--- src/rtl/bitset_cmd_seq.sv ---
// ============================================================================
// Module  : bitset_cmd_seq
// Brief   : Queued single-bit / whole-word write front end with a registered word.
//           Optional macro BITSET_PARITY_EN adds a y_parity output coherent with y.
// Revision: 1.0 - initial release
// ============================================================================
`default_nettype none

module bitset_cmd_seq #(
  parameter int WIDTH = 4,
  parameter int IDX_W = 2,
  parameter int DEPTH = 4
) (
  input  logic                     clk,
  input  logic                     rst_n,
  input  logic                     cmd_valid,
  output logic                     cmd_ready,
  input  logic                     cmd_load,
  input  logic [IDX_W-1:0]         cmd_index,
  input  logic                     cmd_value,
  input  logic [WIDTH-1:0]         cmd_data,
  input  logic                     hold,
  output logic [WIDTH-1:0]         y,
  output logic                     y_valid,
  output logic                     idx_err,
  output logic [$clog2(DEPTH):0]   count,
  output logic                     busy
`ifdef BITSET_PARITY_EN
  ,
  output logic                     y_parity
`endif
);

  localparam int PW = $clog2(DEPTH);
  localparam int CW = PW + 1;
  localparam int EW = 1 + IDX_W + 1 + WIDTH;
  localparam logic [CW-1:0]    c_DEPTH = CW'(DEPTH);
  localparam logic [CW-1:0]    c_ONE   = CW'(1);
  localparam logic [IDX_W:0]   c_WIDTH = (IDX_W + 1)'(WIDTH);

  typedef enum logic [1:0] {
    S_IDLE = 2'd0,
    S_RUN  = 2'd1,
    S_HOLD = 2'd2
  } state_t;

  state_t             r_state;
  logic [EW-1:0]      r_mem [DEPTH];
  logic [PW-1:0]      r_wr_ptr;
  logic [PW-1:0]      r_rd_ptr;
  logic [CW-1:0]      r_count;
  logic [WIDTH-1:0]   r_y;
  logic               r_y_valid;
  logic               r_idx_err;

  logic               w_ready;
  logic               w_push;
  logic               w_pop;
  logic [EW-1:0]      w_head;
  logic               w_head_load;
  logic [IDX_W-1:0]   w_head_index;
  logic               w_head_value;
  logic [WIDTH-1:0]   w_head_data;
  logic               w_idx_ok;
  logic [WIDTH-1:0]   w_y_next;

  // Ready depends on occupancy only, so a pop in the same cycle never frees a full FIFO.
  assign w_ready = (r_count < c_DEPTH);
  assign w_push  = cmd_valid && w_ready;
  assign w_pop   = (r_state == S_RUN) && (r_count != '0) && !hold;

  assign w_head       = r_mem[r_rd_ptr];
  assign w_head_load  = w_head[EW-1];
  assign w_head_index = w_head[EW-2 -: IDX_W];
  assign w_head_value = w_head[WIDTH];
  assign w_head_data  = w_head[WIDTH-1:0];
  assign w_idx_ok     = ({1'b0, w_head_index} < c_WIDTH);

  // Out-of-range indices simply match no bit, leaving the word untouched.
  always_comb begin
    w_y_next = r_y;
    if (w_head_load) begin
      w_y_next = w_head_data;
    end else begin
      for (int i = 0; i < WIDTH; i++) begin
        if ({1'b0, w_head_index} == (IDX_W + 1)'(i)) begin
          w_y_next[i] = w_head_value;
        end
      end
    end
  end

  always_ff @(posedge clk) begin
    if (w_push) begin
      r_mem[r_wr_ptr] <= {cmd_load, cmd_index, cmd_value, cmd_data};
    end
  end

  always_ff @(posedge clk or negedge rst_n) begin
    if (!rst_n) begin
      r_state   <= S_IDLE;
      r_wr_ptr  <= '0;
      r_rd_ptr  <= '0;
      r_count   <= '0;
      r_y       <= '0;
      r_y_valid <= 1'b0;
      r_idx_err <= 1'b0;
    end else begin
      r_y_valid <= w_pop;

      if (w_push) begin
        r_wr_ptr <= r_wr_ptr + 1'b1;
      end
      if (w_pop) begin
        r_rd_ptr <= r_rd_ptr + 1'b1;
        r_y      <= w_y_next;
        if (!w_head_load && !w_idx_ok) begin
          r_idx_err <= 1'b1;
        end
      end

      case ({w_push, w_pop})
        2'b10:   r_count <= r_count + c_ONE;
        2'b01:   r_count <= r_count - c_ONE;
        default: r_count <= r_count;
      endcase

      case (r_state)
        S_IDLE: begin
          if (w_push || (r_count != '0)) begin
            r_state <= S_RUN;
          end
        end
        S_RUN: begin
          if (hold) begin
            r_state <= S_HOLD;
          end else if (!w_push && ((r_count == '0) || (w_pop && (r_count == c_ONE)))) begin
            r_state <= S_IDLE;
          end
        end
        S_HOLD: begin
          if (!hold) begin
            r_state <= ((r_count != '0) || w_push) ? S_RUN : S_IDLE;
          end
        end
        default: r_state <= S_IDLE;
      endcase
    end
  end

`ifdef BITSET_PARITY_EN
  logic r_parity;

  always_ff @(posedge clk or negedge rst_n) begin
    if (!rst_n) begin
      r_parity <= 1'b0;
    end else if (w_pop) begin
      r_parity <= ^w_y_next;
    end
  end

  assign y_parity = r_parity;
`endif

  assign cmd_ready = w_ready;
  assign y         = r_y;
  assign y_valid   = r_y_valid;
  assign idx_err   = r_idx_err;
  assign count     = r_count;
  assign busy      = (r_count != '0);

endmodule

`default_nettype wire

--- config.mk ---
export PLATFORM = asap7
export DESIGN_NAME = bitset_cmd_seq
export DESIGN_NICKNAME = d
export VERILOG_FILES = /design/src/rtl/bitset_cmd_seq.sv
export SDC_FILE = /design/constraint.sdc
export NUM_CORES = 1
export LEC_CHECK = 0
export ABC_AREA = 1
export BUFFER_PORTS_ARGS = -buffer_cell BUFx2_ASAP7_75t_R
export CAP_MARGIN = 20
export CORE_ASPECT_RATIO = 1.1
export CORE_MARGIN = 1
export CORE_UTILIZATION = 45
export CORNER = BC
export CTS_BUF_LIST = BUFx8_ASAP7_75t_R
export CTS_CLUSTER_DIAMETER = 10
export DETAILED_ROUTE_END_ITERATION = 8
export PLACE_DENSITY = 0.72
export RECOVER_POWER = 100
export SYNTH_ARGS = -nofsm -noshare
export SYNTH_HDL_FRONTEND = slang
export SYNTH_SLANG_ARGS = --single-unit
--- constraint.sdc ---
# times in ps, capacitances in fF
create_clock -name clk -period 230 [get_ports clk]
set_input_delay 46 -clock clk [delete_from_list [all_inputs] [get_ports clk]]
set_output_delay 46 -clock clk [all_outputs]
set_load 1 [all_outputs]
==> results.tsv, run 1 <==
metric	value	unit
crit_fanout	14	
via_count	2110	
cts_buffers	5	
power_density	49300	nW/um2
finalSetupTns	0	ps
status	completed	
fp.coreArea	77.8	um2
finalSetupViolations	0	
row_count	34	
holdCritPathClass	in -> async	
synth-seq-cells	46	
die_w	10.5	um
crit_chain	BUFx2 > AOI21x1 > OAI21x1 > NAND2x1 > NAND2x1 > INVx1 > NOR2x1 > OAI21x1	
ant_nets	0	
async_reset_ff_share	30.4	%
leakage	20.5	nW
cp.arrival	227	ps
regArea	14.6	um2
critPathLaunch	r_rd_ptr[0]	
power	0.00196	W
wl_m2	218	um
path_buf_inv	2	
ctsHoldBuffers	0	
clock_sinks	46	
grt_pass1_wl	908	um
fmax	4.93	GHz
placed_cell_area	38.9	um2
ir_worst_vdd	9760	uV
critPathMaxStageDelay	65	ps
ys_seq_area_share	40.8	%
ys.flop_type	DFFHQNx1	
dpl.hpwl	399	um
io_pins	23	
cts.path.max_buffers	2	
detail_route.vias_per_cell	5.81	
synth.top_cells.by_area	DFFHQNx1, DFFASRHQNx1, NOR2x1	
crit_slowest_cell	DFFASRHQNx1	
synth_cell_types	30	
stdcell_count	363	
syn_avg_cell_area	0.138	um2
finalInstanceArea	39.7	um2
synth.top_cell.area_share	26.0	%
rsz0062_at_grt	false	
worst_ep_required_time	254	ps
finalCritPeriodShare	88.2	%
cts_tree	done	
cp-start-kind	flop	
port_buffers	21	
timing.final.crit_period	203	ps
drtIter0Drc	35	
finalClockSkew	2.25	ps
wl_per_cell	1.46	um
synth_top_area_cell	DFFHQNx1	
die_y	11.4	um
report.final.slew_viol_count	0	
drt-total-wl	529	um
grtUsageTotal	5.92	%
syn_to_final_growth	10.6	%
grt_max_degree	17	
first_pass_iters	2	
cp-end-kind	flop	
clk_pin_slew	14	ps
start_util	46.1	%
dr_wl_m4	23	um
fill_cells	417	
synth_area	35.9	um2
insertion_delay	37	ps
reg2reg_from	r_rd_ptr[0]	
gp_congestion	0.521	
crit_family	flip-flops	
place_inst	355	
syn-instance-count	260	
drive_gt1_share	25.8	%
m3WireLength	266	um
hold_violations	0	
grt_pass1_vias	2030	
yosysWarnings	1	
grt_overflow	0	
tightest_slew	108	ps
cts_setup_buffers	0	
multi_input_area	18.0	um2
critical_path_class	reg -> reg	
htree_levels	2	
final_nets	306	
clock-root-buffer	BUFx8	
cts_resized	0	
diodes	0	
dieArea	120	um2
relSlewSlack	66.4	%
maxCapViolCount	0	
drc_errors	0	
==> synthesized netlist by cell type (3+ instances only) <==
library cell   n
AND2x2         7
AND3x1         5
AO21x1        28
AOI211x1       6
AOI21x1        7
BUFx2          3
BUFx3          8
BUFx6f         3
DFFASRHQNx1   14
DFFHQNx1      32
INVx1         19
INVx2          3
NAND2x1       16
NAND2x2        3
NOR2x1        47
NOR2x2         6
OA21x2        13
OAI21x1       20
OAI22x1        3
XOR2x2         3
==> per-stage QoR <==
stage,hold slack [ps],util [%],setup slack [ps]
floorplan,29.1,-,48.6
global placement,44.5,50.0,39.8
detailed placement,44.6,50.0,37.7
CTS,13.2,51.4,35.5
global route,12.3,51.0,19.1
finish,13.3,51.0,27.1
==> area by class of cell <==
| cell class | instances | area share [%] |
|---|---|---|
| timing repair buffer | 30 | 5.54 |
| multi-input combinational | 172 | 45.2 |
| sequential | 46 | 36.9 |
| inverter | 24 | 3.01 |
| tie | 15 | 1.65 |
| clock inverter | 3 | 0.514 |
| clock buffer | 5 | 2.20 |
| tap | 68 | 4.99 |
==> worst reg2reg max path: stages, from the launching register on <==
cell and delay, ps:
DFFASRHQNx1 65, BUFx2 40, AOI21x1 17, OAI21x1 11, NAND2x1 10, NAND2x1 10, INVx1 16, NOR2x1 13
OAI21x1 10
==> registers in the layout, indices dropped and copies added, names as in the netlist <==
name and count:
count 3, r_mem 32, r_rd_ptr 2, r_state 2
r_wr_ptr 2, y 4, y_valid 1
==> kinds of logic after synthesis <==
kind of cell | synth area share [%]
buf+inv | 8.61
simple gates | 23.0
compound gates | 25.0
flops | 40.8
xor+xnor | 2.32
other cells | 0.244
==> cell usage in the layout (no fill, tap or decap), types with 13 or more instances in the layout <==
cell type / count
TIEHIx1: 14
INVx1: 20
AO21x1: 28
NOR2x1: 47
DFFHQNx1: 32
BUFx2: 29
OAI21x1: 20
OA21x2: 13
DFFASRHQNx1: 14
NAND2x1: 17
==> path summary, 6_finish.rpt <==
path / to / slack, ps / cells past startpoint
setup / recovery: y[3] / 27 / 8
hold / removal: r_rd_ptr[1] / 13 / 1
setup reg to reg: y[3] / 27 / 8
hold reg to reg: y[1] / 44 / 3
max in group asynchronous: r_wr_ptr[1] / 206 / 1
min in group clk: r_mem[3][1] / 25 / 2
==> where the power goes <==
| part | internal [W] | switching, W |
|---|---|---|
| Sequential | 0.000579 | 0.000127 |
| Combinational | 0.000457 | 0.000585 |
| Clock | 0.000105 | 0.000106 |
==> per-layer routing <==
| metal | track usage, % | vias up | part of all wire (%) |
|---|---|---|---|
| M1 | - | 886 | - |
| M2 | 12.7 | 1143 | 41 |
| M3 | 12.6 | 66 | 50 |
| M4 | 1.32 | 15 | 4.3 |
| M5 | 2.13 | 0 | 3.8 |
| M6 | 0 | 0 | 0 |
| M7 | 0 | - | 0 |
Power figures use the tool's default switching activity.
==> run 2: changes to the inputs <==
MAX_ROUTING_LAYER = M5   (was unset)
==> results.tsv, run 2 (same netlist as run 1, synthesis figures left out) <==
metric	value	unit	change
crit_fanout	14		unchanged
report.final.slew_viol_count	0		unchanged
grtUsageTotal	7.87	%	was 5.92%
grt_pass1_vias	2048		was 2030
finalSetupTns	0	ps	unchanged
p_comb_share	52.8	%	was 53.2%
largest_register_ffs	32		unchanged
critical_path_class	reg -> reg		unchanged
p_switching	0.000820	W	was 0.000817 W
drive_gt1_share	25.8	%	unchanged
start_util	46.1	%	unchanged
m4_usage	1.32	%	unchanged
cp-start-kind	flop		unchanged
diodes	0		unchanged
htree_levels	2		unchanged
finalSetupViolations	0		unchanged
die_y	11.4	um	unchanged
finalCritPeriodShare	88.7	%	was 88.2%
ctsHoldBuffers	0		unchanged
clock-root-buffer	BUFx8		unchanged
r2r_slack	26	ps	was 27 ps
io_pins	23		unchanged
cts.path.max_buffers	2		unchanged
internal-power	0.00116	W	was 0.00114 W
leakage	20.6	nW	was 20.5 nW
clock_sinks	46		unchanged
cts_setup_buffers	0		unchanged
grt_overflow	0		unchanged
clk_pin_slew	14	ps	about the same
final_cell_mix	NOR2x1, DFFHQNx1, BUFx2		unchanged
wl_per_cell	1.45	um	was 1.46 um
dieArea	120	um2	unchanged
final_nets	306		unchanged
relSlewSlack	65.8	%	was 66.4%
seq_power_share	35.7	%	was 36.0%
drc_errors	0		unchanged
grtUsagem2	13.1	%	was 12.7%
finalClockSkew	2.19	ps	was 2.25 ps
top_usage_layer	M2		unchanged
detail_route.vias_per_cell	5.83		was 5.81
via_count	2117		was 2110
port_buffers	21		unchanged
clkPwrFrac	11.5	%	was 10.7%
drtIter0Drc	45		was 35
fp.coreArea	77.8	um2	unchanged
ant_nets	0		unchanged
maxCapViolCount	0		unchanged
rsz0062_at_grt	false		unchanged
multi_input_area	18.0	um2	unchanged
grtUsagem3	12.7	%	was 12.6%
die_w	10.5	um	unchanged
status	completed		unchanged
grt_max_degree	17		unchanged
final_common_cell	NOR2x1		unchanged
fmax	4.90	GHz	was 4.93 GHz
first_pass_iters	3		was 2
cts_buffers	5		unchanged
cp-end-kind	flop		unchanged
gp_congestion	0.584		was 0.521
hold_violations	0		unchanged
syn_to_final_growth	11.0	%	was 10.6%
p_sw_share	41.4	%	was 41.7%
timing.final.crit_period	204	ps	was 203 ps
cts_resized	0		unchanged
cp.arrival	228	ps	was 227 ps
row_count	34		unchanged
insertion_delay	37	ps	about the same
fill_cells	418		was 417
holdCritPathClass	in -> async		unchanged
grt_pass1_wl	926	um	was 908 um
top_register	r_mem		unchanged
fin_util	51.2	%	was 51.0%
regArea	14.6	um2	unchanged
tightest_slew	109	ps	was 108 ps
cts_tree	done		unchanged
power_density	49700	nW/um2	was 49300 nW/um2
ir_worst_vdd	9490	uV	was 9760 uV
worst_ep_required_time	254	ps	about the same
dpl.hpwl	404	um	was 399 um
drt-total-wl	528	um	was 529 um
## run 2: worst paths after layout
kind / from / to / cells past startpoint
min in group clk: cmd_index[0] / r_mem[3][5] / 2
worst max-delay path: r_rd_ptr[0] / y[2] / 8
worst max register to register: r_rd_ptr[0] / y[2] / 8
worst min register to register: y[1] / y[1] / 3
max in group asynchronous: rst_n / count[1] / 1
worst min-delay path: rst_n / y[2] / 1
## run 2: routing by layer
layer / part of all wire (%) / wire length, um
M2: 42 / 220
M3: 51 / 267
M4: 3.8 / 20
M5: 3.6 / 19
M6: 0 / 0
M7: 0 / 0
## run 2: area by class of cell
| class | count | share of cell area, % |
|---|---|---|
| well taps | 68 | 4.98 |
| clock inverters | 2 | 0.366 |
| multi-input cells | 172 | 45.1 |
| tie cells | 15 | 1.65 |
| repair buffers | 30 | 5.53 |
| inverters | 24 | 3.00 |
| clock buffers | 6 | 2.64 |
| flip-flops and latches | 46 | 36.7 |
## run 2: metrics by stage
stage	cells	area (um2)	total power (W)	hold slack [ps]	worst slack [ps]
after floorplan	273	36.5	0.00171	29.1	48.6
after global placement	355	38.9	0.00177	44.5	39.8
after detailed placement	355	38.9	0.00178	44.8	36.6
after CTS	363	40.1	0.00200	12.7	33.7
after global routing	363	39.8	0.00205	12.4	16.8
final	363	39.8	0.00198	11.9	26.0
## run 2: power by group through the flow
stage | Combinational (W) | Sequential [W] | Clock [W]
global placement | 0.00105 | 0.000720 | 0
finish | 0.00105 | 0.000706 | 0.000227
detailed placement | 0.00106 | 0.000718 | 0
CTS | 0.00106 | 0.000709 | 0.000231
floorplan | 0.00101 | 0.000702 | 0
global route | 0.00110 | 0.000717 | 0.000238
## run 2: worst max-delay path: stages, from the launching register on
cell	delay (ps)
DFFASRHQNx1	66
BUFx2	40
AOI21x1	15
OAI21x1	11
NAND2x1	10
NAND2x1	10
INVx1	16
NOR2x1	13
OAI21x1	10
==> run 3: changes to the inputs <==
==> constraint.sdc (replaced) <==
# times in ps, capacitances in fF
create_clock -name clk -period 230 [get_ports clk]
set_input_delay 11.5 -clock clk [delete_from_list [all_inputs] [get_ports clk]]
set_output_delay 11.5 -clock clk [all_outputs]
set_load 1 [all_outputs]
==> results.tsv, run 3 (same netlist as run 1, synthesis figures left out) <==
metric	value	unit	change
status	complete, but fails checks		was completed
violations	negative hold slack		
multi_input_area	18.0	um2	unchanged
row_count	34		unchanged
start_util	46.1	%	unchanged
fmax	4.89	GHz	was 4.90 GHz
cp-end-kind	flop		unchanged
via_count	2154		was 2117
fin_util	52.2	%	was 51.2%
final_cell_mix	NOR2x1, BUFx2, DFFHQNx1		was NOR2x1, DFFHQNx1, BUFx2
timing.final.crit_period	204	ps	about the same
placed_cell_area	38.9	um2	unchanged
ctsHoldBuffers	11		was 0
grt_max_degree	17		unchanged
port_buffers	21		unchanged
final_nets	317		was 306
critPathMaxStageDelay	66	ps	about the same
place_inst	355		unchanged
clk_pin_slew	14	ps	about the same
fp.coreArea	77.8	um2	unchanged
clock_sinks	46		unchanged
worst_ep_required_time	254	ps	about the same
reg2reg_from	r_rd_ptr[0]		unchanged
diodes	0		unchanged
crit_chain	BUFx2 > AOI21x1 > OAI21x1 > NAND2x1 > NAND2x1 > INVx1 > NOR2x1 > OAI21x1		unchanged
power_density	48800	nW/um2	was 49700 nW/um2
syn_to_final_growth	13.2	%	was 11.0%
grt_overflow	0		unchanged
grt_pass1_wl	937	um	was 926 um
drt-total-wl	532	um	was 528 um
finalSetupViolations	0		unchanged
dpl.hpwl	404	um	unchanged
cp-start-kind	flop		unchanged
ir_worst_vdd	9490	uV	about the same
cp.arrival	228	ps	about the same
cts_buffers	5		unchanged
detail_route.vias_per_cell	5.76		was 5.83
cts_resized	0		unchanged
drc_errors	0		unchanged
dieArea	120	um2	unchanged
cts_tree	done		unchanged
relSlewSlack	66.0	%	was 65.8%
wl_per_cell	1.42	um	was 1.45 um
path_buf_inv	2		unchanged
m3WireLength	268	um	was 267 um
largest_register_ffs	32		unchanged
gp_congestion	0.584		unchanged
clock-root-buffer	BUFx8		unchanged
cts.path.max_buffers	2		unchanged
drtIter0Drc	42		was 45
die_w	10.5	um	unchanged
ant_nets	0		unchanged
crit_fanout	14		unchanged
fill_cells	423		was 418
crit_slowest_cell	DFFASRHQNx1		unchanged
htree_levels	2		unchanged
rsz0062_at_grt	false		unchanged
stdcell_count	374		was 363
finalInstanceArea	40.6	um2	was 39.8 um2
cts_setup_buffers	0		unchanged
tightest_slew	109	ps	about the same
final_common_cell	NOR2x1		unchanged
maxCapViolCount	0		unchanged
leakage	21.1	nW	was 20.6 nW
critical_path_class	reg -> reg		unchanged
report.final.slew_viol_count	0		unchanged
holdCritPathClass	in -> async		unchanged
finalCritPeriodShare	88.8	%	was 88.7%
grt_pass1_vias	2090		was 2048
regArea	14.6	um2	unchanged
grtUsageTotal	7.95	%	was 7.87%
finalSetupTns	0	ps	unchanged
critPathLaunch	r_rd_ptr[0]		unchanged
finalClockSkew	2.29	ps	was 2.19 ps
fin_hold_ws	-0.277	ps	was 11.9 ps
io_pins	23		unchanged
crit_family	flip-flops		unchanged
drive_gt1_share	28.4	%	was 25.8%
die_y	11.4	um	unchanged
hold_violations	3		was 0
wl_m2	217	um	was 220 um
insertion_delay	37	ps	about the same
dr_wl_m4	24	um	was 20 um
top_register	r_mem		unchanged
first_pass_iters	3		unchanged
run 3: final cells by class:
class / count / area share (%)
Clock buffer: 6 / 2.58
Clock inverter: 2 / 0.359
Inverter: 24 / 2.94
Multi-Input combinational cell: 172 / 44.2
Sequential cell: 46 / 36.0
Tap cell: 68 / 4.88
Tie cell: 15 / 1.61
Timing Repair Buffer: 41 / 7.39
run 3: where the power goes:
group          switching (W)  internal (W)
Combinational       0.000589      0.000461
Sequential          0.000127      0.000579
Clock               0.000104      0.000123
Total               0.000821       0.00116
run 3: worst register-to-register path, stage by stage (launching register included):
cell and delay, ps:
DFFASRHQNx1 66, BUFx2 40, AOI21x1 16, OAI21x1 11, NAND2x1 10, NAND2x1 10
INVx1 16, NOR2x1 13, OAI21x1 10
run 3: final timing paths:
path	to	slack, ps	depth (start not counted)
min in group clk	r_mem[3][5]	2	3
worst max-delay path	y[2]	26	8
worst min register to register	y[1]	45	3
worst max register to register	y[2]	26	8
worst min-delay path	y[2]	-0.3	3
max in group asynchronous	count[1]	218	3
run 3: layer usage:
metal  track usage, %  vias up  part of all wire, %
M1                  -      908                    -
M2               13.1     1173                   41
M3               12.9       56                   50
M4               1.35       17                  4.5
M5               2.28        0                  3.9
M6                  -        0                    0
M7                  -        -                    0
run 3: per-stage QoR:
stage / power [W] / worst slack (ps)
CTS: 0.00201 / 33.7
global placement: 0.00177 / 39.8
global route: 0.00206 / 16.8
detailed placement: 0.00178 / 36.6
floorplan: 0.00171 / 48.6
finish: 0.00198 / 25.7
